===== config.mk =====
export PLATFORM = ihp-sg13g2
export DESIGN_NAME = repair_seq_ctrl
export DESIGN_NICKNAME = d
export VERILOG_FILES = /design/src/rtl/repair_seq_ctrl.sv
export SDC_FILE = /design/constraint.sdc
export NUM_CORES = 1
export LEC_CHECK = 0
export BUFFER_PORTS_ARGS = -buffer_cell sg13g2_buf_2
export CORE_AREA = 20 20 118 121
export CTS_CLUSTER_DIAMETER = 30
export DETAILED_ROUTE_END_ITERATION = 12
export DIE_AREA = 0 0 138 141
export PLACE_DENSITY = 0.83
export SLEW_MARGIN = 20
export SYNTH_ARGS = -nofsm -noshare
export SYNTH_HDL_FRONTEND = slang
export SYNTH_SLANG_ARGS = --single-unit

===== constraint.sdc =====
create_clock -name clk -period 1.7 [get_ports clk]
set_clock_uncertainty 0.2 [all_clocks]
set_input_delay 0.085 -clock clk [delete_from_list [all_inputs] [get_ports clk]]
set_output_delay 0.085 -clock clk [all_outputs]
set_load 0.02 [all_outputs]

===== src/rtl/repair_seq_ctrl.sv =====
// repair_seq_ctrl
//   Searches for a spare-row repair solution. The set of occupied PCAM entries
//   is captured at start. Candidate selection vectors that use exactly
//   k = min(popcount(occupied), SPARE) occupied entries are then issued in
//   ascending numeric order to an external coverage checker. The search stops
//   on the first passing candidate, when the candidates run out, or when the
//   checker does not answer in time.
//
// Ports
//   clk          in   rising-edge clock
//   rst          in   asynchronous active-high reset
//   start        in   one-cycle search request, honoured only in IDLE
//   pcam_valid   in   [PCAM] occupied PCAM entries (bit PCAM-1 = entry 0)
//   chk_done     in   checker finished evaluating the issued candidate
//   chk_pass     in   candidate covers all faults (qualified by chk_done)
//   dsss         out  [PCAM] candidate selection vector to the address mux
//   dsss_valid   out  one-cycle strobe for a new candidate on dsss
//   busy         out  search in progress (LOAD through DONE)
//   done         out  one-cycle completion pulse
//   repairable   out  search result, held until the next accepted start
//   timeout      out  search ended because the checker did not answer
//   tried_cnt    out  [8] candidates issued, saturating at 255
//
// state | meaning
// ------+-------------------------------------------------------------
// IDLE  | waiting for start; results of the last search held
// LOAD  | register k, reset candidate counter
// SCAN  | test one candidate per cycle against occupancy and weight k
// ISSUE | present candidate on dsss with a one-cycle strobe
// WAIT  | wait for checker verdict or timer expiry
// DONE  | one-cycle completion pulse, then back to IDLE

module repair_seq_ctrl #(
    parameter int PCAM    = 8,
    parameter int SPARE   = 4,
    parameter int TIMEOUT = 64
) (
    input  logic            clk,
    input  logic            rst,
    input  logic            start,
    input  logic [PCAM-1:0] pcam_valid,
    input  logic            chk_done,
    input  logic            chk_pass,
    output logic [PCAM-1:0] dsss,
    output logic            dsss_valid,
    output logic            busy,
    output logic            done,
    output logic            repairable,
    output logic            timeout,
    output logic [7:0]      tried_cnt
);

    localparam int KW = $clog2(PCAM + 1);
    localparam int TW = (TIMEOUT > 1) ? $clog2(TIMEOUT) : 1;
    localparam logic [TW-1:0] TMAX = TW'(TIMEOUT - 1);

    localparam logic [2:0] S_IDLE  = 3'd0;
    localparam logic [2:0] S_LOAD  = 3'd1;
    localparam logic [2:0] S_SCAN  = 3'd2;
    localparam logic [2:0] S_ISSUE = 3'd3;
    localparam logic [2:0] S_WAIT  = 3'd4;
    localparam logic [2:0] S_DONE  = 3'd5;

    logic [2:0]      state;
    logic [PCAM-1:0] valid_q;
    logic [PCAM-1:0] cand;
    logic [KW-1:0]   k;
    logic [TW-1:0]   timer;
    logic            cand_match;
    logic            cand_last;

    function automatic logic [KW-1:0] popcount(input logic [PCAM-1:0] v);
        logic [KW-1:0] c;
        c = '0;
        for (int i = 0; i < PCAM; i++) begin
            c = c + KW'(v[i]);
        end
        return c;
    endfunction

    // A candidate may only select occupied entries and must use exactly k.
    assign cand_match = ((cand & ~valid_q) == '0) && (popcount(cand) == k);
    assign cand_last  = (cand == '1);

    assign dsss_valid = (state == S_ISSUE);
    assign busy       = (state != S_IDLE);
    assign done       = (state == S_DONE);

    always_ff @(posedge clk or posedge rst) begin
        if (rst) begin
            state      <= S_IDLE;
            valid_q    <= '0;
            cand       <= '0;
            k          <= '0;
            timer      <= '0;
            dsss       <= '0;
            repairable <= 1'b0;
            timeout    <= 1'b0;
            tried_cnt  <= '0;
        end else begin
            case (state)
                S_IDLE: begin
                    if (start) begin
                        valid_q    <= pcam_valid;
                        repairable <= 1'b0;
                        timeout    <= 1'b0;
                        tried_cnt  <= '0;
                        state      <= S_LOAD;
                    end
                end
                S_LOAD: begin
                    if (int'(popcount(valid_q)) > SPARE) begin
                        k <= KW'(SPARE);
                    end else begin
                        k <= popcount(valid_q);
                    end
                    cand  <= '0;
                    state <= S_SCAN;
                end
                S_SCAN: begin
                    if (cand_match) begin
                        dsss  <= cand;
                        state <= S_ISSUE;
                    end else if (cand_last) begin
                        repairable <= 1'b0;
                        state      <= S_DONE;
                    end else begin
                        cand <= cand + PCAM'(1);
                    end
                end
                S_ISSUE: begin
                    if (tried_cnt != 8'hFF) begin
                        tried_cnt <= tried_cnt + 8'd1;
                    end
                    timer <= '0;
                    state <= S_WAIT;
                end
                S_WAIT: begin
                    // A checker answer on the expiry cycle wins over timeout.
                    if (chk_done) begin
                        if (chk_pass) begin
                            repairable <= 1'b1;
                            state      <= S_DONE;
                        end else if (cand_last) begin
                            repairable <= 1'b0;
                            state      <= S_DONE;
                        end else begin
                            cand  <= cand + PCAM'(1);
                            state <= S_SCAN;
                        end
                    end else if (timer == TMAX) begin
                        repairable <= 1'b0;
                        timeout    <= 1'b1;
                        state      <= S_DONE;
                    end else begin
                        timer <= timer + TW'(1);
                    end
                end
                S_DONE: begin
                    state <= S_IDLE;
                end
                default: begin
                    state <= S_IDLE;
                end
            endcase
        end
    end

endmodule


After elaboration in Yosys (flattened, before gate mapping) --
Cells that the tools add are included. W data, S select, Z words.
Cells by class: $add $sub $neg 17, $lt $le $gt $ge 1, equality and inequality tests 19, mux-type cells 30, bitwise gates (word level) 2, reductions and logical operators 17
Operator list (number):
- $mux W8 | 6
- $add A4 B1 Y4 | 8
- $pmux W8 S3 | 1
- $mux W3 | 7
- $add A8 B1 Y8 const B | 2
- $pmux W8 S2 | 1
- $pmux W3 S5 | 1
- $ne A2 B2 Y1 const B | 7
- $mux W6 | 2
- $pmux W6 S2 | 1
- $reduce_and A4 Y1 | 3
- $reduce_and A3 Y1 | 3
- $reduce_bool A3 Y1 | 3
- $add A3 B1 Y4 | 2
- $and A8 B8 Y8 | 1
- $eq A8 B8 Y1 const B | 1
- $logic_not A8 Y1 | 1
- $mux W1 | 8
- $ne A8 B8 Y1 const B | 1
- $not A8 Y8 | 1
- $add A2 B1 Y3 | 2
- $add A6 B1 Y6 const B | 1
- $eq A3 B2 Y1 const B | 2
- $eq A3 B3 Y1 const B | 2
- 14 further kinds | 19
Storage, ports and cells: register bits 47, bits of input ports 13, output and inout port bits 21, word-level logic and storage cells 95

Longest topological paths before layout --
Gate-level depths: netlist of run 1.
word-level depth 11, mapped depth 13, gate-level depth less buffers 9

Worst setup path after synthesis of run 1 --
OpenSTA, ideal clock, no wires.
path kind register to register, start register cand[1], end register cand[6], library setup time 0.119 ns, data arrival time 1.501 ns, required time 1.381 ns, slack -0.120 ns, stages on the path, launching flop included 12, buffers on the path 2, period minus slack after synthesis 1.820 ns, cell sequence dfrbpq_1 -> buf_8 -> xnor2_1 -> xnor2_1 -> mux2_2 -> and3_1 -> nor4_2 -> xnor2_1 -> nand4_1 -> buf_4 -> a21o_1 -> a21o_1
On the way: cells in the longest elaborated chain, start to end 11, elaborated cells between the ends (all ways) 20, those cells by class add/sub (8); eq/ne (3); mux (5); bitwise (1); reduce/logical (3)
RTL lines:
- from (decl) | RTL line 66 | logic [PCAM-1:0] cand;
- from (signal assigned) | RTL line 128 | cand <= cand + PCAM'(1);
- from (signal assigned) | RTL line 148 | cand <= cand + PCAM'(1);
- $add A1 B1 Y2 | RTL line 76 | c = c + KW'(v[i]);
- $add A2 B1 Y3 | RTL line 76
- $add A3 B1 Y4 | RTL line 76
- $add A4 B1 Y4 (4 in series) | RTL line 76
- $eq A4 B4 Y1 | RTL line 82 | assign cand_match = ((cand & ~valid_q) == '0) && (popcount(cand) == k);
- $logic_and A1 B1 Y1 | RTL line 82
- $ne A2 B2 Y1 (no line)
- $reduce_and A4 Y1 (no line)
Several ways; a longest one is shown, not always the timed one. The select of a mux whose other input is x is not followed. A chain may end at the register's enable or synchronous reset.

Final worst setup path of run 1 --
start register cand[1], end register cand[1]
The elaborated chain is that of the path after synthesis.

==> results of run 1 <==
## worst min-delay path, cell delays in order, from the launching register on
cell      delay [ns]
dfrbpq_1        0.18
nand2_1         0.04
o21ai_1         0.04
## through the flow
| step | hold slack (ns) | std cells | TNS, ns | instance area (sq um) |
|---|---|---|---|---|
| 2_1_floorplan | -0.0194 | 322 | -1.21 | 5000 |
| 3_3_place_gp | 0.0452 | 390 | -1.60 | 5580 |
| 3_5_place_dp | 0.0526 | 390 | -3.05 | 5580 |
| 4_1_cts | 0.0889 | 420 | -2.72 | 6020 |
| 5_1_grt | 0.111 | 423 | -5.60 | 6060 |
| 6_report | 0.0878 | 423 | -3.80 | 6060 |
## metal layers
| metal | share of wire | GRT usage | vias to the layer above |
|---|---|---|---|
| Metal1 | - | - | 1342 |
| Metal2 | 0.55 | 0.187 | 1149 |
| Metal3 | 0.41 | 0.0965 | 71 |
| Metal4 | 0.038 | 0 | 0 |
| Metal5 | 0 | 0 | - |
## worst max-delay path by stage
| stage | from | endpoint | slack [ns] | cells after the start |
|---|---|---|---|---|
| CTS | cand[3] | cand[1] | -0.20 | 12 |
| detailed placement | cand[6] | dsss[5] | -0.21 | 12 |
| global placement | cand[1] | cand[1] | -0.12 | 12 |
| global route | cand[3] | cand[1] | -0.36 | 12 |
| floorplan | cand[1] | cand[6] | -0.10 | 11 |
| finish | cand[1] | cand[1] | -0.27 | 14 |
## cell type report
type,instances,area (sq um)
Multi-Input combinational cell,241,2510
Fill cell,495,3520
Clock inverter,2,10.9
Timing Repair Buffer,105,1040
Sequential cell,46,2260
Clock buffer,9,131
Inverter,20,111
## kinds of logic after synthesis
| kind of cell | count (synthesis) | share of synthesized area |
|---|---|---|
| and+or+nand+nor | 133 | 0.239 |
| AOI/OAI and AO/OA | 70 | 0.138 |
| buffers and inverters | 35 | 0.0524 |
| xor gates and xnor gates | 27 | 0.0786 |
| DFF | 46 | 0.452 |
| muxes | 11 | 0.0404 |
## cell usage in the layout, fill, tap and decap left out
| master | n |
|---|---|
| a21o_1 | 10 |
| a21oi_1 | 15 |
| a21oi_2 | 3 |
| a221oi_1 | 1 |
| a22oi_1 | 6 |
| and2_1 | 11 |
| and3_1 | 9 |
| and4_1 | 1 |
| buf_1 | 43 |
| buf_2 | 39 |
| buf_4 | 16 |
| buf_8 | 2 |
| dfrbpq_1 | 43 |
| dfrbpq_2 | 3 |
| dlygate4sd3_1 | 14 |
| inv_1 | 21 |
| inv_2 | 1 |
| mux2_1 | 10 |
| mux2_2 | 1 |
| nand2_1 | 32 |
| nand2_2 | 1 |
| nand2b_1 | 7 |
| nand3_1 | 13 |
| nand3b_1 | 2 |
| nand4_1 | 9 |
| nor2_1 | 25 |
| nor2b_1 | 6 |
| nor2b_2 | 1 |
| nor3_1 | 7 |
| nor4_1 | 1 |
| nor4_2 | 2 |
| o21ai_1 | 35 |
| or2_1 | 3 |
| or3_1 | 3 |
| xnor2_1 | 20 |
| xor2_1 | 7 |
## sequential cells by signal, summed over array words and instances (netlist names)
register / count
cand: 8
dsss: 8
tried_cnt: 8
valid_q: 8
timer: 6
k: 3
state: 3
repairable: 1
timeout: 1
## cells in the mapped netlist
cell	n	area, sq um
and3_1	9	114
mux2_2	1	20.0
mux2_1	10	181
xor2_1	7	102
nand2b_1	7	63.5
nor3_1	7	63.5
buf_1	5	36.3
buf_2	7	63.5
nor2_1	25	181
xnor2_1	20	290
or2_1	3	27.2
a21o_1	10	127
buf_8	1	23.6
nand4_1	9	98.0
and2_1	11	99.8
nand2_1	33	240
nand3_1	13	118
and4_1	1	14.5
nor4_2	1	21.8
o21ai_1	35	318
a22oi_1	6	65.1
a21oi_1	18	163
dfrbpq_1	46	2250
nand3b_1	2	25.4
buf_4	2	29.0
nor2b_1	7	63.5
inv_1	20	109
a221oi_1	1	14.5
or3_1	3	38.1
nor4_1	2	21.8
## repair_timing
action / in CTS / in global routing
hold buffers: 14 / 0
hold endpoints to repair: 14 / 0
resized for setup: 6 / 7
setup buffers: 5 / 5
pin swaps: 12 / 13
setup endpoints to repair: 17 / 18
## power groups by stage
stage	registers (mW)	logic, mW	clock network [mW]
2_1_floorplan	2.18	1.62	0
3_3_place_gp	2.21	2.16	0
3_5_place_dp	2.22	2.24	0
4_1_cts	2.20	2.34	0.445
5_1_grt	2.24	2.60	0.483
6_report	2.20	2.40	0.436
==> reports/results.md, run 1 <==
| Metric | Value | Unit |
|---|---|---|
| Outcome | finished, violations left | - |
| DR WL/cell | 22.9 | microns |
| Number of antenna violations at the first check in global routing | 0 | - |
| Buf/Inv on CP | 6 | - |
| Pwr Total | 5.04 | mW |
| Setup-violating endpoint count in the final report | 17 | - |
| Core occupancy in the finished layout | 0.633 | - |
| Aggregate routed wire length | 9.69 | mm |
| Crit. End Element | register | - |
| Arr. time, crit path | 1.87 | ns |
| CTS root buffer | buf_4 | - |
| Number of top-level pins | 34 | - |
| Count of final max-slew check failures | 0 | - |
| Reg2Reg Setup Slack | -0.27 | ns |
| Effective utilization at floorplan | 0.521 | - |
| Maximum net fanout on the critical path | 8 | - |
| Critical Path Max Stage Delay | 0.20 | ns |
| Peak clock frequency supported by timing | 508 | MHz |
| Headroom to the max-slew limit | 0.859 | - |
| Class of the most critical setup path | register to register | - |
| Sequential group share of total power | 0.437 | - |
| Fraction of power spent switching nets | 0.348 | - |
| Transition at the pin with the smallest max-transition slack | 0.353 | ns |
| Number of buffer cells added on primary ports | 33 | - |
| DP HPWL | 7.18 | mm |
| Total number of placement rows | 26 | - |
| Vias after detailed routing | 2562 | - |
| Die area | 19500 | sq um |
| Length of routed Metal3 wiring | 3.98 | mm |
| N_taps | 0 | - |
| Maximum ir drop on the vdd rail | 12.0 | mV |
| First-pass GRT wire length | 14.9 | mm |
| Capture instance of the worst register-to-register path | cand[1] | - |
| Register bit count reported by yosys | 46 | - |
| Metal2 Wirelength | 5.34 | mm |
| Kind of start point of the critical path | register | - |
| Total routing usage reported by global routing | 0.0678 | - |
| Count of inserted antenna diode cells | 0 | - |
| Clock tree from TritonCTS | done | - |
| First-pass detailed-route iteration total | 4 | - |
| Required time at the endpoint of the critical path | 1.60 | ns |
| Endpoint of the worst hold path | dsss[3] | - |
| Cell count after synthesis | 322 | - |
| Net count, final | 436 | - |
| Power density over the cells | 832 | nW/um^2 |
| Pre-CTS worst setup slack | -0.212 | ns |
| # clock sinks | 46 | - |
| Part of the power in combinational logic | 0.477 | - |
| P&R area growth vs syn | 21.5 | % |
| Clock H-tree levels | 3 | - |
| Clock-pin slew on the worst setup and hold paths | 0.05 | ns |
| Critical-path cell list | xnor2_1 > xnor2_1 > buf_1 > xnor2_1 > buf_1 > buf_1 > xnor2_1 > nand2b_1 > inv_2 > nand4_1 > buf_4 > buf_8 > and3_1 > o21ai_1 | - |
| Maximum number of buffers from clock root to sink | 2 | - |
| Share of the yosys chip area belonging to registers | 0.452 | - |
| Count of max-cap constraint violations | 0 | - |
| Horizontal die dimension | 138 | microns |
| Total global routing overflow | 0 | - |
| Skew-Pair Late Insertion Delay | 0.23 | ns |
| Unrepaired setup endpoints after global routing | yes | - |
| Routed via count divided by cell count | 6.06 | - |
| Clock power frac | 0.087 | - |
| Pin count of the biggest net entering global routing | 9 | - |
| Inserted Clock Buffers | 9 | - |
| Portion of the clock cycle consumed by the worst path in the final layout | 1.16 | - |
| Number of DRC markers after the initial detailed-route iteration | 163 | - |
| Worst Hold Class | register to register | - |
| Startpoint of the worst-slack reg-to-reg timing path | cand[1] | - |
| Pins over their fanout limit | 0 | - |
| Net Switching | 1.75 | mW |
| Hold violation total from the final report | 0 | - |
| Height of the chip | 141 | microns |
| Worst r2r path cells | 14 | - |
| Design internal power | 3.29 | mW |
| Post-synthesis cell type count | 30 | - |
| Detail Route Metal4 WL | 371 | microns |
| Number of DRC violations after detailed routing | 0 | - |
| Mean area per synthesized cell | 15.5 | sq um |
| Leakage power of the design | 255 | nW |
| Share of layout cells above drive strength 1 | 0.163 | - |
| Cell repeated most along the worst path | xnor2_1 | - |
| Post-synthesis cell area | 4990 | sq um |
| Worst setup slack after layout | -0.270 | ns |
| Violated checks | negative setup slack | - |
| Mapped Nets | 335 | - |
| Final estimated routing congestion in global placement | 0.521 | - |
| Core area | 9580 | sq um |
| Final period demand of the worst path | 1.97 | ns |
| Synth warn | 1 | - |
| Hold Crit Start | dsss[3] | - |
| Via count of the first global-routing pass | 2400 | - |
| Cell at the slowest stage of the critical path | dfrbpq_1 | - |
| Top Family by Delay on Critical Path | buffers and inverters | - |
| Residual antenna-violating net count after detailed routing | 0 | - |
| Cell count of the worst hold path | 2 | - |
No activity file was read; power rests on OpenSTA's default activity.
==> inputs of run 2 (changes only) <==
--- a/config.mk
+++ b/config.mk
@@ -10,7 +10,7 @@
 export CTS_CLUSTER_DIAMETER = 30
 export DETAILED_ROUTE_END_ITERATION = 12
 export DIE_AREA = 0 0 138 141
-export PLACE_DENSITY = 0.83
+export PLACE_DENSITY = 0.84
 export SLEW_MARGIN = 20
 export SYNTH_ARGS = -nofsm -noshare
 export SYNTH_HDL_FRONTEND = slang
==> constraint.sdc (replaced) <==
create_clock -name clk -period 1.7 [get_ports clk]
set_clock_uncertainty 0.2 [all_clocks]
set_input_delay 0.255 -clock clk [delete_from_list [all_inputs] [get_ports clk]]
set_output_delay 0.255 -clock clk [all_outputs]
set_load 0.02 [all_outputs]
==> run 2 against run 1 <==
The flow still finishes with violations (negative setup slack). Highest routed layer unchanged. Critical endpoint is now cand[5]. Utilization down 0.15 points. Fmax down 0.20%. Combinational power up 2%. Critical path type unchanged.
==> reports/results.md, run 2 (synthesis gave the netlist of run 1 again) <==
| Metric | Value | Unit | Delta |
|---|---|---|---|
| Kind of start point of the critical path | register | - |  |
| Number of antenna violations at the first check in global routing | 0 | - | unchanged |
| FF+latch area | 2260 | sq um | +0.16% |
| Count of max-cap constraint violations | 0 | - | unchanged |
| Inserted Clock Buffers | 9 | - | unchanged |
| Transition at the pin with the smallest max-transition slack | 0.346 | ns | -0.00766 ns |
| Die area | 19500 | sq um | unchanged |
| DP HPWL | 7.42 | mm | +3.3% |
| Maximum ir drop on the vdd rail | 7.16 | mV | -40% |
| Commonest non-fill, non-tap cells in the layout | 50 x buf_2, 50 x buf_1, 41 x dfrbpq_1 | - |  |
| Crit. End Element | register | - |  |
| Horizontal die dimension | 138 | microns | unchanged |
| Aggregate routed wire length | 9.52 | mm | -1.8% |
| Net count, final | 442 | - | +1.4% |
| Total routing usage reported by global routing | 0.0678 | - | unchanged |
| Class of the most critical setup path | register to register | - |  |
| N_taps | 0 | - | unchanged |
| Pin count of the biggest net entering global routing | 9 | - | unchanged |
| Worst Hold Class | primary input to register | - |  |
| Setup-violating endpoint count in the final report | 17 | - | unchanged |
| Skew-Pair Late Insertion Delay | 0.24 | ns | about the same |
| First-pass GRT wire length | 15.0 | mm | +0.53% |
| Final-layout fill cell count | 485 | - | -2.0% |
| Clock H-tree levels | 3 | - | unchanged |
| Unrepaired setup endpoints after global routing | yes | - |  |
| Height of the chip | 141 | microns | unchanged |
| First-pass detailed-route iteration total | 4 | - | unchanged |
| Final estimated routing congestion in global placement | 0.517 | - | -0.83% |
| Hold violation total from the final report | 0 | - | unchanged |
| Number of buffer cells added on primary ports | 33 | - | unchanged |
| Core occupancy in the finished layout | 0.631 | - | -0.00152 |
| Post-Place Cell Area | 5630 | sq um | +0.78% |
| Headroom to the max-slew limit | 0.862 | - | +0.00306 |
| Count of inserted antenna diode cells | 0 | - | unchanged |
| Final period demand of the worst path | 1.97 | ns | +0.00401 ns |
| Via count of the first global-routing pass | 2468 | - | +2.8% |
| DR WL/cell | 22.2 | microns | -3.1% |
| Core area | 9580 | sq um | unchanged |
| Vias after detailed routing | 2554 | - | -0.31% |
| Clock tree from TritonCTS | done | - |  |
| Share of layout cells above drive strength 1 | 0.191 | - | +0.0280 |
| Arr. time, crit path | 1.89 | ns | +0.02 ns |
| Count of final max-slew check failures | 0 | - | unchanged |
| Number of DRC violations after detailed routing | 0 | - | unchanged |
| Maximum number of buffers from clock root to sink | 2 | - | unchanged |
| Number of top-level pins | 34 | - | unchanged |
| Peak clock frequency supported by timing | 506 | MHz | -0.20% |
| Routed via count divided by cell count | 5.95 | - | -1.7% |
| # clock sinks | 46 | - | unchanged |
| Clock-pin slew on the worst setup and hold paths | 0.05 | ns | about the same |
| Outcome | finished, violations left | - |  |
| Leakage power of the design | 257 | nW | +0.97% |
| Violated checks | negative setup slack | - |  |
| Residual antenna-violating net count after detailed routing | 0 | - | unchanged |
| Pins over their fanout limit | 0 | - | unchanged |
| CTS root buffer | buf_4 | - |  |
| Total global routing overflow | 0 | - | unchanged |
| P&R area growth vs syn | 21.3 | % |  |
| Summed negative setup slack over all endpoints | -3.81 | ns | -0.00353 ns |
| Power density over the cells | 836 | nW/um^2 | +0.51% |
| Required time at the endpoint of the critical path | 1.62 | ns | +0.02 ns |
| Total number of placement rows | 26 | - | unchanged |
| Maximum net fanout on the critical path | 7 | - | -1 |
| Number of DRC markers after the initial detailed-route iteration | 143 | - | -12% |
| Post-route worst hold slack | 0.00575 | ns | -0.0820 ns |
| Effective utilization at floorplan | 0.521 | - | unchanged |
| Worst setup slack after layout | -0.274 | ns | -0.00401 ns |
| Multi-input combinational cell area | 2520 | sq um | +0.58% |
| Final standard cell area without fillers | 6050 | sq um | -0.24% |
| Portion of the clock cycle consumed by the worst path in the final layout | 1.16 | - | +0.00236 |
-- run 2: cell types whose count changed in the layout (fill, tap and decap cells not counted), moves of 2 or more --
cell,change
buf_2,+11
dfrbpq_2,+2
a21oi_2,+2
dfrbpq_1,-2
a21oi_1,-2
buf_4,-4
nand2_1,-3
buf_1,+7
dlygate4sd3_1,-9
nand2_2,+3
-- run 2: final cells by class --
class,instances,area share
multi-input combinational,241,0.417
clock inverter,2,0.00180
timing repair buffer,111,0.167
clock buffer,9,0.0216
sequential,46,0.374
inverter,20,0.0180
-- run 2: per-layer routing --
metal,GRT usage,share of wire,wire [microns],vias to the layer above
Metal4,0.00197,0.052,496,0
Metal5,0,0,0,-
Metal1,-,-,-,1354
Metal2,0.183,0.53,5080,1124
Metal3,0.0985,0.41,3950,76
-- run 2: repair_timing --
action	4_1_cts	5_1_grt
hold buffers	4	1
endpoints found under the setup margin	19	20
pin swaps	11	15
resized for setup	16	10
endpoints found under the hold margin	4	1
setup buffers	30	9
-- run 2: through the flow --
step / total power, mW / cells / setup WS, ns
2_1_floorplan: 3.80 / 322 / -0.104
3_3_place_gp: 4.35 / 400 / -0.176
3_5_place_dp: 4.43 / 400 / -0.256
4_1_cts: 4.97 / 421 / -0.221
5_1_grt: 5.38 / 429 / -0.392
6_report: 5.06 / 429 / -0.274
-- run 2: worst max-delay path, stage by stage, from the launching register on --
cell,delay (ns)
dfrbpq_2,0.20
xnor2_1,0.09
xnor2_1,0.14
mux2_2,0.24
buf_1,0.08
or2_1,0.11
nand3_1,0.05
xnor2_1,0.13
nand4_1,0.20
buf_4,0.15
buf_8,0.08
buf_1,0.08
a21oi_2,0.06
o21ai_1,0.06
-- run 2: worst paths after layout --
kind,endpoint,from,cells after the start,slack (ns)
min,repairable,chk_pass,3,0.006
max in group asynchronous,repairable,rst,4,0.77
max,cand[5],cand[1],13,-0.27
min in group asynchronous,cand[3],rst,2,0.16
max reg2reg,cand[5],cand[1],13,-0.27
min reg2reg,dsss[7],dsss[7],2,0.08
-- run 2: report_power, final --
| group | switching [mW] | total (mW) | internal [mW] |
|---|---|---|---|
| sequential | 0.212 | 2.19 | 1.97 |
| combinational | 1.30 | 2.44 | 1.14 |
| clock | 0.231 | 0.429 | 0.198 |
==> inputs of run 3 (changes only) <==
--- a/config.mk
+++ b/config.mk
@@ -5,12 +5,13 @@
 export SDC_FILE = /design/constraint.sdc
 export NUM_CORES = 1
 export LEC_CHECK = 0
+export ABC_AREA = 1
 export BUFFER_PORTS_ARGS = -buffer_cell sg13g2_buf_2
-export CORE_AREA = 20 20 118 121
+export CORE_AREA = 20 20 116 119
 export CTS_CLUSTER_DIAMETER = 30
 export DETAILED_ROUTE_END_ITERATION = 12
-export DIE_AREA = 0 0 138 141
-export PLACE_DENSITY = 0.84
+export DIE_AREA = 0 0 136 139
+export PLACE_DENSITY = 0.83
 export SLEW_MARGIN = 20
 export SYNTH_ARGS = -nofsm -noshare
 export SYNTH_HDL_FRONTEND = slang
==> run 3 against run 2 <==
The run still ends with negative setup slack unresolved. Synthesized cell count is 5.9% higher. Sequential cell count stayed put. Cell count is 8.6% higher. Register-to-register slack worse by 0.11 ns. Critical path depth is 7 higher. Non-clock buffer count is 8 higher. Sequential power is 34% lower. Combinational power is 94% lower. Power is 60% lower. Design area is 1.4% lower. Die area is 2.8% lower. Worst setup slack worse by 0.11 ns. Critical endpoint is now dsss[2].
==> reports/results.md, run 3 <==
| Metric | Value | Unit | Delta |
|---|---|---|---|
| Mapped Nets | 354 | - | +5.7% |
| Number of buffer cells added on primary ports | 33 | - | unchanged |
| Effective utilization at floorplan | 0.517 | - | -0.00407 |
| Headroom to the max-slew limit | 0.911 | - | +0.0493 |
| Power density over the cells | 336 | nW/um^2 | -60% |
| Cell repeated most along the worst path | nand3_1 | - |  |
| Net count, final | 479 | - | +8.4% |
| Number of DRC violations after detailed routing | 0 | - | unchanged |
| Class of the most critical setup path | register to register | - |  |
| Horizontal die dimension | 136 | microns | -1.4% |
| Net Switching | 0.307 | mW | -82% |
| Design internal power | 1.69 | mW | -49% |
| Inserted Clock Buffers | 9 | - | unchanged |
| Worst Hold Class | register to register | - |  |
| First-pass GRT wire length | 14.5 | mm | -3.3% |
| CTS root buffer | buf_4 | - |  |
| DR WL/cell | 19.4 | microns | -13% |
| Share of the yosys chip area belonging to registers | 0.483 | - | +0.0313 |
| Share of layout cells above drive strength 1 | 0.227 | - | +0.0363 |
| Portion of the clock cycle consumed by the worst path in the final layout | 1.23 | - | +0.0660 |
| Post-synthesis cell area | 4660 | sq um | -6.5% |
| Most common library cell in the layout ignoring fill and taps | buf_1 | - |  |
| Peak clock frequency supported by timing | 479 | MHz | -5.4% |
| Clock-pin slew on the worst setup and hold paths | 0.05 | ns | about the same |
| N_taps | 0 | - | unchanged |
| Aggregate routed wire length | 9.05 | mm | -5.0% |
| Critical-path cell list | inv_2 > nand2_2 > nand3_1 > nand3_1 > nand3_1 > nand3_1 > inv_1 > a21oi_2 > buf_2 > xnor2_1 > nand2_2 > nand2_1 > nand2_2 > nand2_2 > nor2_2 > nand3_1 > buf_2 > buf_1 > nand2_1 > o21ai_1 | - |  |
| Total global routing overflow | 0 | - | unchanged |
| Commonest non-fill, non-tap cells in the layout | 70 x buf_1, 55 x nand2_1, 50 x inv_1 | - |  |
| Fraction of power spent switching nets | 0.153 | - | -0.191 |
| Fraction of synthesized cell area taken by the top area cell type | 0.483 | - | +0.0313 |
| Number of DRC markers after the initial detailed-route iteration | 252 | - | +76% |
| First-pass detailed-route iteration total | 4 | - | unchanged |
| Pin count of the biggest net entering global routing | 9 | - | unchanged |
| DP HPWL | 7.05 | mm | -4.9% |
| Die area | 18900 | sq um | -2.8% |
| Pwr Total | 2.00 | mW | -60% |
| Buf/Inv on CP | 5 | - | +1 |
| Count of inserted antenna diode cells | 0 | - | unchanged |
| Number of top-level pins | 34 | - | unchanged |
| Required time at the endpoint of the critical path | 1.60 | ns | -0.02 ns |
| Register bit count reported by yosys | 46 | - | unchanged |
| Outcome | finished, violations left | - |  |
| Final-layout fill cell count | 454 | - | -6.4% |
| Violated checks | negative setup slack | - |  |
| Core area | 9030 | sq um | -5.7% |
| Yosys top cell by area | dfrbpq_1 | - |  |
| Maximum net fanout on the critical path | 5 | - | -2 |
| Sequential group share of total power | 0.718 | - | +0.286 |
| Arr. time, crit path | 1.99 | ns | +0.10 ns |
| Count of max-cap constraint violations | 0 | - | unchanged |
| Commonest cells in the synthesized netlist | 78 x nand2_1, 50 x inv_1, 46 x dfrbpq_1 | - |  |
| Clock tree from TritonCTS | done | - |  |
| Clock power frac | 0.213 | - | +0.128 |
| Via count of the first global-routing pass | 2498 | - | +1.2% |
| Most used flip-flop cell after synthesis | dfrbpq_1 | - |  |
| Count of final max-slew check failures | 0 | - | unchanged |
| Library cell with the highest instance count after synthesis | nand2_1 | - |  |
| Part of the power in combinational logic | 0.069 | - | -0.414 |
| Number of antenna violations at the first check in global routing | 0 | - | unchanged |
| Post-route worst hold slack | 0.0913 | ns | +0.0856 ns |
| Transition at the pin with the smallest max-transition slack | 0.222 | ns | -0.124 ns |
| Post-synthesis cell type count | 28 | - | -6.7% |
| Mean area per synthesized cell | 13.7 | sq um | -12% |
| Total number of placement rows | 25 | - | -3.8% |
| Worst setup slack after layout | -0.387 | ns | -0.112 ns |
| Kind of start point of the critical path | register | - |  |
| Maximum ir drop on the vdd rail | 2.90 | mV | -59% |
| Hold violation total from the final report | 0 | - | unchanged |
| Cell count after synthesis | 341 | - | +5.9% |
| Top Family by Delay on Critical Path | simple AND/OR/NAND/NOR gates | - |  |
| Setup-violating endpoint count in the final report | 21 | - | +4 |
| Clock H-tree levels | 3 | - | unchanged |
| # clock sinks | 46 | - | unchanged |
| Final period demand of the worst path | 2.09 | ns | +0.112 ns |
| Synth warn | 1 | - | unchanged |
| Routed via count divided by cell count | 5.51 | - | -7.5% |
| Cell types occupying the most area after synthesis | dfrbpq_1 48%, nand2_1 12%, o21ai_1 6.8%, inv_1 5.8%, nor2_1 5.1% | - |  |
| Cell at the slowest stage of the critical path | dfrbpq_2 | - |  |
| Critical Path Max Stage Delay | 0.20 | ns | -0.04 ns |
| Leakage power of the design | 228 | nW | -12% |
| Height of the chip | 139 | microns | -1.4% |
| Final estimated routing congestion in global placement | 0.488 | - | -5.5% |
| Crit. End Element | register | - |  |
| Total routing usage reported by global routing | 0.0664 | - | -0.00139 |
| Residual antenna-violating net count after detailed routing | 0 | - | unchanged |
| Skew-Pair Late Insertion Delay | 0.22 | ns | -0.02 ns |
| Vias after detailed routing | 2567 | - | +0.51% |
| Maximum number of buffers from clock root to sink | 2 | - | unchanged |
| Pins over their fanout limit | 0 | - | unchanged |
| P&R area growth vs syn | 27.8 | % |  |
| Unrepaired setup endpoints after global routing | yes | - |  |
## run 3: cells by family after synthesis
kind of cell / count (synthesis) / share of synthesized area
flip-flops: 46 / 0.483
AO/OA/AOI/OAI: 61 / 0.124
XOR/XNOR: 7 / 0.0218
buffers and inverters: 57 / 0.0747
AND/OR/NAND/NOR: 170 / 0.296
## run 3: timing repair
item / CTS / global route
pin swaps: 8 / 18
endpoints found under the setup margin: 22 / 31
hold buffers: 8 / 0
setup buffers: 11 / 7
resized for setup: 21 / 21
endpoints found under the hold margin: 8 / 0
## run 3: cell type report
class	instances	area [sq um]	area share
multi-input cells	238	2210	0.371
clock buffers	9	131	0.0219
clock inverters	2	10.9	0.00183
repair buffers	119	1050	0.177
inverters	52	290	0.0487
flip-flops and latches	46	2260	0.379
## run 3: worst paths after layout
check / startpoint / end / slack [ns] / depth (start not counted)
worst max-delay path: cand[1] / dsss[2] / -0.39 / 20
max in group asynchronous: rst / dsss[2] / 0.71 / 4
worst min register to register: dsss[3] / dsss[3] / 0.09 / 2
worst max register to register: cand[1] / dsss[2] / -0.39 / 20
min in group asynchronous: rst / state[2] / 0.16 / 2
worst min-delay path: dsss[3] / dsss[3] / 0.09 / 2
## run 3: stage by stage
| stage | worst slack [ns] | instances | instance area (sq um) | utilization | TNS, ns |
|---|---|---|---|---|---|
| final | -0.387 | 466 | 5960 | 0.660 | -6.78 |
| after global routing | -0.562 | 466 | 5960 | 0.660 | -10.53 |
| after CTS | -0.371 | 460 | 5840 | 0.647 | -6.55 |
| after detailed placement | -0.390 | 432 | 5410 | 0.599 | -6.82 |
| after global placement | -0.249 | 432 | 5410 | 0.599 | -4.35 |
| after floorplan | -0.219 | 341 | 4680 | - | -3.31 |
## run 3: layer usage
layer | global-route usage | wire length [microns]
Metal3 | 0.0992 | 3610
Metal4 | 0 | 303
Metal2 | 0.174 | 5100
Metal5 | 0 | 33
## run 3: power groups by stage
stage               clock network (mW)  logic, mW  registers [mW]
floorplan                            0     0.0670            1.45
global placement                     0     0.0922            1.45
detailed placement                   0     0.0970            1.45
CTS                              0.447      0.119            1.43
global route                     0.487      0.151            1.43
finish                           0.426      0.139            1.44
## run 3: worst reg2reg max path: stages, from the launching register on
cell	delay, ns
dfrbpq_2	0.20
inv_2	0.04
nand2_2	0.06
nand3_1	0.07
nand3_1	0.16
nand3_1	0.09
nand3_1	0.13
inv_1	0.08
a21oi_2	0.05
buf_2	0.09
xnor2_1	0.11
nand2_2	0.05
nand2_1	0.06
nand2_2	0.04
nand2_2	0.05
nor2_2	0.05
nand3_1	0.12
buf_2	0.14
buf_1	0.09
nand2_1	0.04
o21ai_1	0.04
